--- src/rtl/core_types_pkg.sv ---
// core_types_pkg: shared core types, including the LSU request bundle, FSM states and lane widths.
package core_types_pkg;
    localparam int N_BITS        = 32;
    localparam int DMEM_BE_WIDTH = N_BITS / 8;

    typedef enum logic [1:0] {IDLE, REQ, WAIT_RSP} lsu_state_e;
    typedef enum logic [1:0] {BYTE = 2'd0, HALF = 2'd1, WORD = 2'd2} mem_len_e;

    typedef struct packed {
        logic       vld;
        logic       mtype;
        logic [1:0] len;
    } dmem_req_ctrl_t;

    typedef struct packed {
        logic       vld;
        logic [4:0] rd;
    } rf_ctrl_t;

    // len=3 is reserved and only counts as faulting when trapping is enabled
    function automatic logic is_misaligned(input logic [1:0] len, input logic [1:0] off);
        return (len == HALF && off[0]) || (len == WORD && off != 2'b00) || len == 2'd3;
    endfunction
endpackage

--- src/rtl/core_lsu_align.sv ---
// core_lsu_align: combinational byte-lane steering for stores and extract/extend for loads.
module core_lsu_align
    import core_types_pkg::*;
(
    input  logic [1:0]               len,
    input  logic [1:0]               off,
    input  logic                     zext,
    input  logic [N_BITS-1:0]        wdata,
    input  logic [N_BITS-1:0]        rdata,
    output logic [DMEM_BE_WIDTH-1:0] be,
    output logic [N_BITS-1:0]        lane_wdata,
    output logic [N_BITS-1:0]        ext_rdata
);
    logic [1:0]        aoff;
    logic [N_BITS-1:0] shifted;

    // misaligned offsets are forced down to the access size; reserved len acts as a word
    always_comb begin
        aoff       = len == BYTE ? off : len == HALF ? {off[1], 1'b0} : 2'b00;
        be         = len == BYTE ? DMEM_BE_WIDTH'(1) << aoff :
                     len == HALF ? DMEM_BE_WIDTH'(3) << aoff : '1;
        lane_wdata = len == BYTE ? {(N_BITS/8){wdata[7:0]}} :
                     len == HALF ? {(N_BITS/16){wdata[15:0]}} : wdata;
        shifted    = rdata >> {aoff, 3'b000};
        ext_rdata  = len == BYTE ? {{(N_BITS-8){~zext & shifted[7]}}, shifted[7:0]} :
                     len == HALF ? {{(N_BITS-16){~zext & shifted[15]}}, shifted[15:0]} : shifted;
    end
endmodule

--- src/rtl/core_lsu.sv ---
// core_lsu: single-outstanding load/store unit between execute, the data-memory bus and writeback.
// Define LSU_MISALIGN_TRAP_EN to trap misaligned accesses (misalign_exc) instead of forcing alignment.
module core_lsu
    import core_types_pkg::*;
(
    input  logic                     clk,
    input  logic                     rst_n,
    input  logic                     req_vld,
    output logic                     req_rdy,
    input  dmem_req_ctrl_t           req_ctrl,
    input  logic                     req_unsigned,
    input  logic [N_BITS-1:0]        req_addr,
    input  logic [N_BITS-1:0]        req_wdata,
    input  rf_ctrl_t                 req_rf,
    output logic                     mem_req_vld,
    input  logic                     mem_req_rdy,
    output logic [N_BITS-1:0]        mem_addr,
    output logic                     mem_we,
    output logic [DMEM_BE_WIDTH-1:0] mem_be,
    output logic [N_BITS-1:0]        mem_wdata,
    input  logic                     mem_rsp_vld,
    input  logic [N_BITS-1:0]        mem_rdata,
    output logic                     wb_vld,
    output logic [4:0]               wb_rd,
`ifdef LSU_MISALIGN_TRAP_EN
    output logic [N_BITS-1:0]        wb_data,
    output logic                     misalign_exc
`else
    output logic [N_BITS-1:0]        wb_data
`endif
);
    lsu_state_e               state, state_nxt;
    logic                     accept, fault;
    logic [1:0]               len_q, off_q;
    logic                     zext_q;
    rf_ctrl_t                 rf_q;
    logic [DMEM_BE_WIDTH-1:0] req_be, unused_be;
    logic [N_BITS-1:0]        req_lane, rsp_data, unused_rdata, unused_wdata;

    assign accept = state == IDLE && req_vld && req_ctrl.vld;
`ifdef LSU_MISALIGN_TRAP_EN
    assign fault = is_misaligned(req_ctrl.len, req_addr[1:0]);
`else
    assign fault = 1'b0;
`endif

    core_lsu_align u_req_align (
        .len        (req_ctrl.len),
        .off        (req_addr[1:0]),
        .zext       (req_unsigned),
        .wdata      (req_wdata),
        .rdata      ('0),
        .be         (req_be),
        .lane_wdata (req_lane),
        .ext_rdata  (unused_rdata)
    );

    core_lsu_align u_rsp_align (
        .len        (len_q),
        .off        (off_q),
        .zext       (zext_q),
        .wdata      ('0),
        .rdata      (mem_rdata),
        .be         (unused_be),
        .lane_wdata (unused_wdata),
        .ext_rdata  (rsp_data)
    );

    always_ff @(posedge clk or negedge rst_n)
        if (!rst_n) state <= IDLE;
        else        state <= state_nxt;

    // responses outside WAIT_RSP (stale or same-cycle as handshake) are ignored
    always_comb begin
        state_nxt = state == IDLE ? (accept && !fault ? REQ : IDLE) :
                    state == REQ  ? (mem_req_rdy ? (mem_we ? IDLE : WAIT_RSP) : REQ) :
                    (mem_rsp_vld ? IDLE : WAIT_RSP);
    end

    always_comb begin
        req_rdy     = state == IDLE;
        mem_req_vld = state == REQ;
    end

    always_ff @(posedge clk or negedge rst_n) begin
        if (!rst_n) begin
            mem_addr  <= '0;
            mem_we    <= 1'b0;
            mem_be    <= '0;
            mem_wdata <= '0;
            len_q     <= 2'b00;
            off_q     <= 2'b00;
            zext_q    <= 1'b0;
            rf_q      <= '0;
            wb_vld    <= 1'b0;
            wb_rd     <= '0;
            wb_data   <= '0;
        end else begin
            wb_vld <= 1'b0;
            if (accept && !fault) begin
                mem_addr  <= {req_addr[N_BITS-1:2], 2'b00};
                mem_we    <= req_ctrl.mtype;
                mem_be    <= req_be;
                mem_wdata <= req_lane;
                len_q     <= req_ctrl.len;
                off_q     <= req_addr[1:0];
                zext_q    <= req_unsigned;
                rf_q      <= req_rf;
            end
            if (state == WAIT_RSP && mem_rsp_vld) begin
                wb_vld  <= rf_q.vld && rf_q.rd != 5'd0;
                wb_rd   <= rf_q.rd;
                wb_data <= rsp_data;
            end
        end
    end

`ifdef LSU_MISALIGN_TRAP_EN
    always_ff @(posedge clk or negedge rst_n)
        if (!rst_n) misalign_exc <= 1'b0;
        else        misalign_exc <= accept && fault;
`endif
endmodule

--- config.mk ---
export PLATFORM = ihp-sg13g2
export DESIGN_NAME = core_lsu
export DESIGN_NICKNAME = d
export VERILOG_FILES = /design/src/rtl/core_types_pkg.sv /design/src/rtl/core_lsu_align.sv /design/src/rtl/core_lsu.sv
export SDC_FILE = /design/constraint.sdc
export NUM_CORES = 1
export LEC_CHECK = 0
export ABC_AREA = 1
export BUFFER_PORTS_ARGS = -buffer_cell sg13g2_buf_4
export CORE_MARGIN = 22
export CORE_UTILIZATION = 56
export CTS_BUF_LIST = sg13g2_buf_4
export DETAILED_ROUTE_END_ITERATION = 10
export GPL_TIMING_DRIVEN = 0
export HOLD_SLACK_MARGIN = 0.15
export PLACE_DENSITY = 0.88
export SLEW_MARGIN = 5
export SYNTH_ARGS = -nofsm -noshare
export SYNTH_HDL_FRONTEND = slang
export SYNTH_SLANG_ARGS = --single-unit
--- constraint.sdc ---
create_clock -name clk -period 3.6 [get_ports clk]
set_clock_uncertainty 0.15 [all_clocks]
set_input_delay 0.54 -clock clk [delete_from_list [all_inputs] [get_ports clk]]
set_output_delay 0.54 -clock clk [all_outputs]
set_load 0.05 [all_outputs]
Word-level counts from Yosys, hierarchy flattened --
Cells that the tools add are included.
Word-level totals: flip-flop bits (word level) 118, bits of input ports 112, output and inout bits 109, word-level logic and storage cells 48
Operators by class: eq/ne operators 4, shift operators 3, multiplexer cells 17, bitwise logic cells 3, reduce and logical (&&, ||, !) cells 8
Operators with widths (count):
- $mux W32 | 4
- $shr A32 B5 Y32 | 1
- $mux W2 | 9
- $mux W4 | 2
- $eq A2 B1 Y1 const B | 3
- $logic_not A2 Y1 | 3
- $reduce_bool A5 Y1 | 1
- $logic_and A1 B1 Y1 | 4
- $shl A1 B2 Y4 const A | 1
- $shl A2 B2 Y4 const A | 1
- $and A1 B1 Y1 | 2
- $eq A2 B2 Y1 const B | 1
- $mux W1 | 2
- $not A1 Y1 | 1

Longest topological paths before layout --
Gate-level depths: netlist of the first run.
depth in word-level cells 7, mapped depth 11, gate-level depth less buffers 8

By module --
Synthesis of the first run repeated with hierarchy kept, for this count alone.
Unflattened totals: cell total of the unflattened synthesis 953, area total of the unflattened synthesis 12602.6 um^2
Modules (own cells, without submodules):
- core_lsu | instances 1, cells an instance 521, area an instance 8945.0 um^2, sequential area each 5780.7 um^2
- core_lsu_align | instances 2, cells an instance 216, area an instance 1828.8 um^2, sequential area each 0.0 um^2

Least setup slack after synthesis of the first run --
OpenSTA, ideal clock, no wires.
path kind flip-flop to flip-flop, start register state[1], end register mem_addr[10], setup time 123 ps, arrival 1190 ps, required time 3327 ps, setup slack 2137 ps, cell stages (with the launch flop) 6, buffers on the path 2, period minus slack after synthesis 1463 ps, cells stage by stage dfrbpq_1 nor2_1 nor2b_1 buf_2 buf_2 mux2_1
On the way: longest elaborated chain between the ends 3
Ends and longest elaborated chain:
- start: declaration | RTL line core_lsu.sv:32 | lsu_state_e state, state_nxt;
- start signal: assignment | RTL line core_lsu.sv:71 | else state <= state_nxt;
- $logic_not A2 Y1
- via req_rdy | RTL line core_lsu.sv:9 | output logic req_rdy,
- $logic_and A1 B1 Y1 (2 in a row) | RTL line core_lsu.sv:40 | assign accept = state == IDLE && req_vld && req_ctrl.vld;
- end signal: assignment | RTL line core_lsu.sv:101 | mem_addr <= {req_addr[N_BITS-1:2], 2'b00};
- end: declaration | RTL line core_lsu.sv:17 | output logic [N_BITS-1:0] mem_addr,
The timed path passes the listed nets, and every way through them passes these cells. A chain may end at the register's enable or synchronous reset.

Final worst setup path of the first run --
start register len_q[0], end register wb_data[13]
On the way: longest elaborated chain between the ends 6, elaborated cells between the ends (all ways) 8, classes of those cells eq/ne: 1; shift: 1; mux: 4; bitwise: 1; reduce/logical: 1
Ends and longest elaborated chain:
- start: declaration | RTL line core_lsu.sv:34 | logic [1:0] len_q, off_q;
- start signal: assignment | RTL line core_lsu.sv:105 | len_q <= req_ctrl.len;
- $eq A2 B1 Y1
- $mux W2 (2 in a row) | RTL line core_lsu_align.sv:19 | aoff = len == BYTE ? off : len == HALF ? {off[1], 1'b0} : 2'b00;
- $shr A32 B5 Y32 | RTL line core_lsu_align.sv:24 | shifted = rdata >> {aoff, 3'b000};
- $mux W32 or $and A1 B1 Y1 (tied branches) | RTL line core_lsu_align.sv:26, core_lsu_align.sv:25
- $mux W32 (*) | RTL line core_lsu_align.sv:25 | ext_rdata = len == BYTE ? {{(N_BITS-8){~zext & shifted[7]}}, shifted[7:0]} :
- end signal: assignment | RTL line core_lsu.sv:113 | wb_data <= rsp_data;
- end: declaration | RTL line core_lsu.sv:29 | output logic [N_BITS-1:0] wb_data
Every way passes the cells marked *; elsewhere a longest branch is shown, timed or not.

==> results.sh, run 1 <==
export IMPL_h_tree_depth=5
export IMPL_cellPowerDensity_nw_per_um2=424
export IMPL_synth_cells=564
export IMPL_die_area_um2=31700
export IMPL_violations="fanout limit"
export IMPL_p_seq_frac=0.444
export IMPL_crit_top_cell="buf_1"
export IMPL_vias_per_cell=6.05
export IMPL_clockPowerShare=0.144
export IMPL_hold_viol=0
export IMPL_rsz0062_at_grt="false"
export IMPL_num_antenna_cells=0
export IMPL_drv_cap=0
export IMPL_tightestPinTransition_ns=0.278
export IMPL_area_sequential_um2=5780
export IMPL_dp_hpwl_mm=22.9
export IMPL_grt_max_degree=17
export IMPL_final_core_util=0.820
export IMPL_ys_types=23
export IMPL_critPathLaunchType="register"
export IMPL_crit_path_max_fanout=8
export IMPL_p_leak_uw=0.342
export IMPL_die_h_um=178
export IMPL_io_buffers=217
export IMPL_swShare=0.354
export IMPL_dpl_cell_count=836
export IMPL_wl_per_cell_um=32.9
export IMPL_setup_tns_final_ns=0
export IMPL_seq_area_frac_synth=0.575
export IMPL_firstDrtPassIters=5
export IMPL_pwr_share_comb=0.412
export IMPL_final_antenna_net_count=0
export IMPL_p_int_uw=3970
export IMPL_place_ws_ns=1.64
export IMPL_multi_input_area_um2=3610
export IMPL_cts_root_buf="buf_4"
export IMPL_grt_usage=0.125
export IMPL_cts_max_path_buffers=3
export IMPL_first_iter_violations=350
export IMPL_crit_path_top_delay_cell="dfrbpq_1"
export IMPL_cp_num_buf_inv=6
export IMPL_clk_latency_ns=0.38
export IMPL_critPathMaxStageDelay_ns=0.21
export IMPL_endpoint_kind="register"
export IMPL_syn_area_per_cell_um2=17.8
export IMPL_yosys_register_bits=118
export IMPL_timing_final_ws_setup_ns=1.67
export IMPL_ys_warnings_count=1
export IMPL_grt_overflow_total=0
export IMPL_layout_cells_non_filler=902
export IMPL_hold_class="reg2reg"
export IMPL_routed_wl_mm=29.6
export IMPL_cts_made_buffers=49
export IMPL_setup_worst_path_class="reg2reg"
export IMPL_die_w_um=178
export IMPL_crit_required_ns=3.70
export IMPL_nFillCells=632
export IMPL_crit_chain="nor2_2 > buf_8 > buf_1 > nand2_2 > buf_4 > buf_1 > buf_4 > buf_1 > mux2_1 > o21ai_1 > a21oi_2"
export IMPL_fin_crit_sh=0.536
export IMPL_tritoncts="done"
export IMPL_design_core_area_um2=17700
export IMPL_syn2layout_area_growth_pct=44.1
export IMPL_drv_fanout=1
export IMPL_ioPinCount=221
export IMPL_finalSetupViolCount=0
export IMPL_final_common_cell="buf_4"
export IMPL_grt_pass1_vias=5598
export IMPL_fp_row_count=35
export IMPL_clock_fmax_mhz=518
export IMPL_finalNetCount=1006
export IMPL_slew_viol_final=0
export IMPL_ir_drop_uv=6850
export IMPL_drc_errors=0
export IMPL_cts_setup_buffers=0
export IMPL_via_count=5454
export IMPL_clock_sinks=118
export IMPL_status="complete, but fails checks"
export IMPL_p_switching_uw=2180
export IMPL_worst_ep_arrival_time_ns=2.03
export IMPL_initial_core_util=0.569
export IMPL_period_needed_ns=1.93
export IMPL_r2r_setup_slack_ns=1.67
export IMPL_p_total_uw=6140
export IMPL_clk_pin_slew_ns=0.04
export IMPL_synth_area_um2=10000
export IMPL_layout_common_cells="buf_4 (270), dfrbpq_1 (118), nand2_1 (98), buf_1 (75), inv_1 (58)"
export IMPL_path_delay_family="buffers and inverters"
export IMPL_antenna_found_initial=0
export IMPL_grt_pass1_wl_mm=43.2
export IMPL_place_congestion=0.625
export IMPL_nWellTaps=0
export IMPL_max_slew_margin=0.889
export IMPL_drive_gt1_frac=0.338
cell usage after synthesis:
cell type,count,share of area
nor3_1,6,0.0054
o21ai_1,48,0.043
buf_8,4,0.0094
nand2b_1,1,0.00090
a21oi_1,49,0.044
nor2b_1,7,0.0063
and2_1,1,0.00090
nor2_1,32,0.023
a22oi_1,26,0.028
nand3b_1,1,0.0013
a21o_1,2,0.0025
buf_2,10,0.0090
a21oi_2,17,0.025
tielo,1,0.00072
buf_1,21,0.015
nand3_1,18,0.016
nand2_1,98,0.071
mux2_1,48,0.087
nor2_2,1,0.0011
dfrbpq_1,118,0.58
buf_4,4,0.0058
inv_1,48,0.026
nand2_2,3,0.0033
layer usage:
layer   vias up  routed length, um  track usage
Metal1     2646                  -            -
Metal2     2576              14900        0.313
Metal3      229              13400        0.197
Metal4        3               1390      0.00348
Metal5        -                 29            0
power groups by stage:
stage | Clock, uW | Sequential [uW] | Combinational, uW
CTS | 888 | 2720 | 2530
detailed placement | 0 | 2730 | 2490
finish | 886 | 2730 | 2530
global placement | 0 | 2710 | 2390
global route | 958 | 2770 | 2670
floorplan | 0 | 3480 | 703
layout make-up:
type / instances / share of cell area
plain buffers: 39 / 0.0273
clock buffers: 49 / 0.0491
clock inverters: 10 / 0.00376
inverters: 48 / 0.0180
multi-input cells: 358 / 0.249
flip-flops and latches: 118 / 0.399
tie cells: 2 / 0.00100
repair buffers: 278 / 0.253
cells by family after synthesis:
kind of cell / count (synthesis) / share of synthesized area
compound gates: 142 / 0.143
buf+inv: 87 / 0.0654
flops: 118 / 0.575
mux: 48 / 0.0867
other cells: 1 / 0.000722
simple gates: 168 / 0.129
worst register-to-register path: cells and delay by family (launching register included):
kind | cells | stage delay [ns]
simple gates | 2 | 0.16
flops | 1 | 0.21
mux | 1 | 0.20
buf+inv | 6 | 0.83
compound gates | 2 | 0.25
final timing paths:
check / cells after the start / from / endpoint
worst max-delay path: 11 / len_q[0]$_DFFE_PN0P_ / wb_data[13]$_DFFE_PN0P_
worst min-delay path: 2 / wb_data[1]$_DFFE_PN0P_ / wb_data[1]$_DFFE_PN0P_
worst max register to register: 11 / len_q[0]$_DFFE_PN0P_ / wb_data[13]$_DFFE_PN0P_
worst min register to register: 2 / wb_data[1]$_DFFE_PN0P_ / wb_data[1]$_DFFE_PN0P_
max in group asynchronous: 5 / rst_n / mem_wdata[15]$_DFFE_PN0P_
min in group asynchronous: 2 / rst_n / wb_data[15]$_DFFE_PN0P_
per-stage QoR:
stage	hold slack, ns	cell area, um2
after detailed placement	0.137	13600
after global routing	0.156	14500
after global placement	0.128	13200
final	0.152	14500
after floorplan	0.111	10100
after CTS	0.152	14400
state kept, by name, summed over array words and instances (netlist names):
register,count
rf_q,6
mem_be,4
mem_addr,30
mem_we,1
off_q,2
wb_data,32
zext_q,1
mem_wdata,32
wb_vld,1
state,2
wb_rd,5
len_q,2
repair_timing:
item,in CTS,in global routing
endpoints found under the hold margin,5,2
hold buffers,5,2
gates resized for setup,0,0
(Power assumes the default switching activity.)
==> run 2, diff against run 1 <==
--- a/config.mk
+++ b/config.mk
@@ -8,12 +8,12 @@
 export ABC_AREA = 1
 export BUFFER_PORTS_ARGS = -buffer_cell sg13g2_buf_4
 export CORE_MARGIN = 22
-export CORE_UTILIZATION = 56
+export CORE_UTILIZATION = 52
 export CTS_BUF_LIST = sg13g2_buf_4
 export DETAILED_ROUTE_END_ITERATION = 10
 export GPL_TIMING_DRIVEN = 0
 export HOLD_SLACK_MARGIN = 0.15
-export PLACE_DENSITY = 0.88
+export PLACE_DENSITY = 0.82
 export SLEW_MARGIN = 5
 export SYNTH_ARGS = -nofsm -noshare
 export SYNTH_HDL_FRONTEND = slang
==> constraint.sdc (replaced) <==
create_clock -name clk -period 1.8 [get_ports clk]
set_clock_uncertainty 0.15 [all_clocks]
set_input_delay 0.27 -clock clk [delete_from_list [all_inputs] [get_ports clk]]
set_output_delay 0.27 -clock clk [all_outputs]
set_load 0.05 [all_outputs]
==> run 2 against run 1 <==
Against the previous run: the run ends with fanout limit, setup timing unresolved; final area grew 14%; hold slack lost 0.0012 ns; critical path type unchanged; die area up 5.8%; sequential power grew 100%; non-clock buffer count grew 117; critical path depth shrank 3; sequential share of layout area is 4.8 points lower; clock power grew 110%; critical endpoint is now mem_wdata[9]$_DFFE_PN0P_; flip-flop and latch count stayed put.
==> results.sh, run 2 (synthesized netlist as in run 1, its figures left out) <==
export IMPL_status="complete, but fails checks"
export IMPL_violations="fanout limit, setup timing"
export IMPL_ioPinCount=221
export IMPL_crit_path_max_fanout=8
export IMPL_fp_row_count=36
export IMPL_cts_made_buffers=49
export IMPL_place_ws_ns=-0.0621
export IMPL_die_h_um=183
export IMPL_reg2regPathDepth=8
export IMPL_endpoint_kind="register"
export IMPL_grt_pass1_vias=6461
export IMPL_design_core_area_um2=18900
export IMPL_slew_viol_final=0
export IMPL_cts_root_buf="buf_4"
export IMPL_cts_max_path_buffers=3
export IMPL_clock_fmax_mhz=544
export IMPL_cellPowerDensity_nw_per_um2=793
export IMPL_drv_cap=0
export IMPL_max_slew_margin=0.886
export IMPL_h_tree_depth=5
export IMPL_setup_worst_path_class="reg2reg"
export IMPL_ir_drop_uv=10300
export IMPL_nWellTaps=0
export IMPL_grt_max_degree=17
export IMPL_wl_metal3_mm=16.1
export IMPL_finalSetupViolCount=7
export IMPL_tightestPinTransition_ns=0.286
export IMPL_nFillCells=516
export IMPL_place_congestion=0.633
export IMPL_routed_wl_mm=41.6
export IMPL_worstHoldPathCells=2
export IMPL_layout_common_cells="buf_4 (271), dlygate4sd3_1 (124), dfrbpq_1 (118), nand2_1 (98), buf_1 (66)"
export IMPL_firstDrtPassIters=4
export IMPL_drc_errors=0
export IMPL_clk_pin_slew_ns=0.04
export IMPL_timing_final_ws_setup_ns=-0.0375
export IMPL_first_iter_violations=611
export IMPL_holdCritStartpoint="wb_data[3]$_DFFE_PN0P_"
export IMPL_crit_required_ns=1.92
export IMPL_drv_fanout=1
export IMPL_via_count=6861
export IMPL_period_needed_ns=1.84
export IMPL_crit_path_top_delay_cell="dlygate4sd3_1"
export IMPL_die_w_um=183
export IMPL_antenna_found_initial=0
export IMPL_hold_class="reg2reg"
export IMPL_path_delay_family="buffers and inverters"
export IMPL_p_leak_uw=0.353
export IMPL_final_core_util=0.871
export IMPL_vias_per_cell=6.73
export IMPL_hold_viol=0
export IMPL_fin_crit_sh=1.02
export IMPL_critPathLaunchType="register"
export IMPL_io_buffers=217
export IMPL_syn2layout_area_growth_pct=63.7
export IMPL_final_antenna_net_count=0
export IMPL_tritoncts="done"
export IMPL_num_antenna_cells=0
export IMPL_grt_usage=0.151
export IMPL_stdcell_area_um2=16400
export IMPL_finalNetCount=1123
export IMPL_cp_num_buf_inv=4
export IMPL_crit_chain="nor2_2 > nor2b_2 > inv_2 > buf_1 > buf_4 > a21oi_2 > a22oi_1 > dlygate4sd3_1"
export IMPL_largestRegisters="mem_wdata (32), wb_data (32), mem_addr (30)"
export IMPL_wl_per_cell_um=40.9
export IMPL_reg2reg_from="state[1]$_DFF_PN0_"
export IMPL_whs_endpoint="wb_data[3]$_DFFE_PN0P_"
export IMPL_die_area_um2=33500
export IMPL_critPathMaxStageDelay_ns=0.41
export IMPL_placed_area_um2=13600
export IMPL_initial_core_util=0.532
export IMPL_r2r_setup_slack_ns=-0.04
export IMPL_clk_latency_ns=0.39
export IMPL_dp_hpwl_mm=22.3
export IMPL_worst_ep_arrival_time_ns=1.95
export IMPL_clock_sinks=118
export IMPL_final_common_cell="buf_4"
export IMPL_route_metal4_wl_mm=5.92
export IMPL_grt_overflow_total=0
export IMPL_grt_pass1_wl_mm=54.8
export IMPL_drive_gt1_frac=0.316
export IMPL_crit_reg2reg_capture="mem_wdata[9]$_DFFE_PN0P_"
export IMPL_drt_metal2_wl_mm=19.5
## run 2: cell count changes in the layout (fill, tap and decap cells not counted)
cell           previous run  this run
a21oi_1                  49        44
a21oi_2                  17        22
buf_1                    75        66
buf_2                    10        18
buf_4                   270       271
dlygate4sd3_1             7       124
inv_1                    58        57
inv_2                     0         1
nor2_1                   32        31
nor2_2                    1         2
nor2b_1                   7         6
nor2b_2                   0         1
## run 2: worst min-delay path, stage by stage (launching register included)
cell and delay, ns:
dfrbpq_1 0.19, nand2_1 0.04, o21ai_1 0.04
## run 2: worst max path at each step
stage	start	to	slack, ns	cells past startpoint
CTS	len_q[1]$_DFFE_PN0P_	wb_data[13]$_DFFE_PN0P_	0.009	11
global placement	mem_rsp_vld	wb_data[15]$_DFFE_PN0P_	0.36	7
global route	state[1]$_DFF_PN0_	mem_wdata[12]$_DFFE_PN0P_	-0.06	8
floorplan	state[1]$_DFF_PN0_	mem_addr[10]$_DFFE_PN0P_	0.34	5
detailed placement	len_q[0]$_DFFE_PN0P_	wb_data[14]$_DFFE_PN0P_	-0.06	11
finish	state[1]$_DFF_PN0_	mem_wdata[9]$_DFFE_PN0P_	-0.04	8
## run 2: metrics by stage
step | TNS (ns) | hold slack, ns | std cells | total power, uW
after floorplan | 0 | 0.111 | 565 | 8370
after global placement | 0 | 0.127 | 782 | 10200
after detailed placement | -0.349 | 0.135 | 835 | 10400
after CTS | 0 | 0.150 | 1018 | 12500
after global routing | -0.343 | 0.168 | 1019 | 13400
final | -0.120 | 0.151 | 1019 | 13000
## run 2: final cells by class
| type | count | area [um2] | area share |
|---|---|---|---|
| Sequential cell | 118 | 5780 | 0.351 |
| Inverter | 48 | 263 | 0.0160 |
| Clock buffer | 49 | 711 | 0.0432 |
| Tie cell | 2 | 14.5 | 0.000883 |
| Timing Repair Buffer | 395 | 5590 | 0.340 |
| Buffer | 39 | 396 | 0.0240 |
| Multi-Input combinational cell | 358 | 3640 | 0.221 |
| Clock inverter | 10 | 54.4 | 0.00331 |
## run 2: report_power, final
group,total (uW),internal (uW),switching (uW)
Sequential,5560,5010,558
Clock,1900,1010,890
Combinational,5580,2150,3430
## run 2: per-layer routing
layer   vias to the layer above  track usage  share of wire
Metal5                        -            0         0.0037
Metal4                       22       0.0217           0.14
Metal3                      660        0.209           0.39
Metal2                     3292        0.396           0.47
Metal1                     2887            -              -
## run 2: repair_timing
action | CTS | global route
endpoints found under the hold margin | 113 | 0
endpoints found under the setup margin | 12 | 56
gates cloned | 0 | 0
resized for setup | 3 | 15
hold buffers | 124 | 0
pin swaps | 0 | 2
setup buffers | 0 | 1
==> run 3, diff against run 2 <==
--- a/config.mk
+++ b/config.mk
@@ -8,13 +8,15 @@
 export ABC_AREA = 1
 export BUFFER_PORTS_ARGS = -buffer_cell sg13g2_buf_4
 export CORE_MARGIN = 22
-export CORE_UTILIZATION = 52
+export CORE_UTILIZATION = 55
 export CTS_BUF_LIST = sg13g2_buf_4
 export DETAILED_ROUTE_END_ITERATION = 10
+export GPL_ROUTABILITY_DRIVEN = 0
 export GPL_TIMING_DRIVEN = 0
 export HOLD_SLACK_MARGIN = 0.15
 export PLACE_DENSITY = 0.82
 export SLEW_MARGIN = 5
 export SYNTH_ARGS = -nofsm -noshare
 export SYNTH_HDL_FRONTEND = slang
+export SYNTH_HIERARCHICAL = 1
 export SYNTH_SLANG_ARGS = --single-unit
==> run 3 against run 2 <==
Against the previous run: the run ends with fanout limit unresolved; utilization grew 2.4 points; power shrank 5.1%; via count grew 12%; clock power shrank 5%; die area grew 1.9%; critical path depth grew 1; maximum frequency grew 3.3%; synthesized area grew 8.4%; setup slack gained 0.059 ns; critical path type is now in2reg; critical endpoint is now mem_addr[3]$_DFFE_PN0P_.
==> results.sh, run 3 <==
export IMPL_p_leak_uw=0.333
export IMPL_area_sequential_um2=5780
export IMPL_setup_worst_path_class="in2reg"
export IMPL_die_w_um=185
export IMPL_io_buffers=218
export IMPL_die_area_um2=34100
export IMPL_final_antenna_net_count=0
export IMPL_ioPinCount=221
export IMPL_ir_drop_uv=11800
export IMPL_r2r_setup_slack_ns=0.07
export IMPL_clock_fmax_mhz=562
export IMPL_wl_per_cell_um=32.4
export IMPL_cts_max_path_buffers=3
export IMPL_finalSetupViolCount=0
export IMPL_pwr_share_comb=0.420
export IMPL_stdcell_area_um2=17600
export IMPL_worst_ep_arrival_time_ns=1.89
export IMPL_syn2layout_area_growth_pct=61.7
export IMPL_crit_path_max_fanout=7
export IMPL_drv_fanout=1
export IMPL_fp_row_count=37
export IMPL_max_slew_margin=0.899
export IMPL_nWellTaps=0
export IMPL_tightestPinTransition_ns=0.253
export IMPL_initial_core_util=0.554
export IMPL_placed_area_um2=14500
export IMPL_crit_reg2reg_capture="mem_addr[3]$_DFFE_PN0P_"
export IMPL_design_core_area_um2=19700
export IMPL_fin_crit_sh=0.988
export IMPL_critPathLaunchType="input pin"
export IMPL_largestRegisters="mem_wdata (32), wb_data (32), mem_addr (30)"
export IMPL_multi_input_area_um2=4350
export IMPL_worstHoldPathCells=2
export IMPL_swShare=0.358
export IMPL_nFillCells=555
export IMPL_crit_top_cell="dlygate4sd3_1"
export IMPL_grt_overflow_total=0
export IMPL_cellPowerDensity_nw_per_um2=703
export IMPL_grt_max_degree=17
export IMPL_grt_pass1_wl_mm=58.3
export IMPL_drt_metal2_wl_mm=20.8
export IMPL_first_iter_violations=730
export IMPL_p_seq_frac=0.434
export IMPL_clk_latency_ns=0.39
export IMPL_p_switching_uw=4430
export IMPL_final_common_cell="nand2_1"
export IMPL_grt_pass1_vias=7323
export IMPL_p_int_uw=7960
export IMPL_crit_path_top_delay_cell="dlygate4sd3_1"
export IMPL_endpoint_kind="register"
export IMPL_setup_tns_final_ns=0
export IMPL_clock_sinks=118
export IMPL_reg2reg_from="state[0]$_DFF_PN0_"
export IMPL_status="complete, but fails checks"
export IMPL_antenna_found_initial=0
export IMPL_ys_warnings_count=5
export IMPL_critPathMaxStageDelay_ns=0.41
export IMPL_layout_common_cells="nand2_1 (326), buf_4 (272), dlygate4sd3_1 (141), dfrbpq_1 (117), nand3_1 (108)"
export IMPL_routed_wl_mm=40.0
export IMPL_route_metal4_wl_mm=4.49
export IMPL_reg2regPathDepth=7
export IMPL_hold_viol=0
export IMPL_dp_hpwl_mm=24.5
export IMPL_die_h_um=185
export IMPL_clk_pin_slew_ns=0.04
export IMPL_hold_class="reg2reg"
export IMPL_drc_errors=0
export IMPL_startpoint="req_ctrl[3]"
export IMPL_wl_metal3_mm=14.7
export IMPL_syn_area_per_cell_um2=14.5
export IMPL_slew_viol_final=0
export IMPL_synth_cells=753
export IMPL_drive_gt1_frac=0.248
export IMPL_drv_cap=0
export IMPL_synth_area_um2=10900
export IMPL_cts_root_buf="buf_4"
export IMPL_rsz0062_at_grt="false"
export IMPL_cts_made_buffers=49
export IMPL_firstDrtPassIters=5
export IMPL_vias_per_cell=6.23
export IMPL_grt_usage=0.156
export IMPL_crit_chain="dlygate4sd3_1 > buf_4 > nand2_1 > inv_2 > buf_2 > nand3_1 > dlygate4sd3_1 > nand2_1 > dlygate4sd3_1"
export IMPL_cts_setup_buffers=0
export IMPL_num_antenna_cells=0
export IMPL_h_tree_depth=5
export IMPL_via_count=7696
export IMPL_tritoncts="done"
export IMPL_finalNetCount=1340
export IMPL_crit_required_ns=1.91
export IMPL_clockPowerShare=0.145
export IMPL_period_needed_ns=1.78
export IMPL_crit_end="mem_addr[3]$_DFFE_PN0P_"
export IMPL_violations="fanout limit"
[run 3: changes by cell type in the layout (fill, tap and decap cells not counted), moves of 13 or more]
cell	change
a21oi_1	-32
dlygate4sd3_1	+17
mux2_1	-40
o21ai_1	-13
a21oi_2	-22
nand2_1	+228
buf_1	+33
nand3_1	+90
nor2_1	-18
a22oi_1	-23
[run 3: per-layer routing]
layer / vias up / part of all wire / global-route usage
Metal3: 611 / 0.37 / 0.195
Metal5: - / 0.000050 / 0
Metal1: 3441 / - / -
Metal2: 3642 / 0.52 / 0.442
Metal4: 2 / 0.11 / 0.0203
[run 3: metrics by stage]
step           instances  hold WS [ns]  utilization  power (uW)  worst slack (ns)
2_1_floorplan        754         0.109            -        7980             0.498
3_3_place_gp         972         0.128        0.715        9710             0.251
3_5_place_dp        1036         0.130        0.739        9920            0.0510
4_1_cts             1236         0.151        0.895       12100            0.0153
5_1_grt             1236         0.166        0.896       12800           0.00684
6_report            1236         0.149        0.896       12400            0.0213
[run 3: worst max-delay path, delay by kind of cell]
family | cells | cell delay (ns)
simple gates | 3 | 0.18
buf+inv | 6 | 1.44
[run 3: power by group through the flow]
stage	Combinational, uW	Sequential, uW	Clock [uW]
2_1_floorplan	1270	6710	0
3_3_place_gp	4390	5320	0
3_5_place_dp	4580	5350	0
4_1_cts	5010	5310	1760
5_1_grt	5480	5440	1910
6_report	5200	5380	1800
[run 3: area by class of cell]
cell class,instances,area share
sequential,118,0.328
tie,2,0.000824
clock buffer,49,0.0404
clock inverter,10,0.00309
timing repair buffer,423,0.337
buffer,62,0.0316
multi-input combinational,535,0.247
inverter,37,0.0118
[run 3: worst min path at each step]
stage / start / to / slack [ns]
after CTS: mem_wdata[4]$_DFFE_PN0P_ / mem_wdata[4]$_DFFE_PN0P_ / 0.15
after global placement: rf_q[5]$_DFFE_PN0P_ / rf_q[5]$_DFFE_PN0P_ / 0.13
after floorplan: rf_q[5]$_DFFE_PN0P_ / wb_vld$_DFF_PN0_ / 0.11
final: wb_data[25]$_DFFE_PN0P_ / wb_data[25]$_DFFE_PN0P_ / 0.15
after global routing: wb_data[10]$_DFFE_PN0P_ / wb_data[10]$_DFFE_PN0P_ / 0.17
after detailed placement: mem_addr[13]$_DFFE_PN0P_ / mem_addr[13]$_DFFE_PN0P_ / 0.13
[run 3: repair_timing]
action	4_1_cts	5_1_grt
endpoints found under the setup margin	0	15
resized for setup	0	8
hold endpoints to repair	114	0
hold buffers	141	0
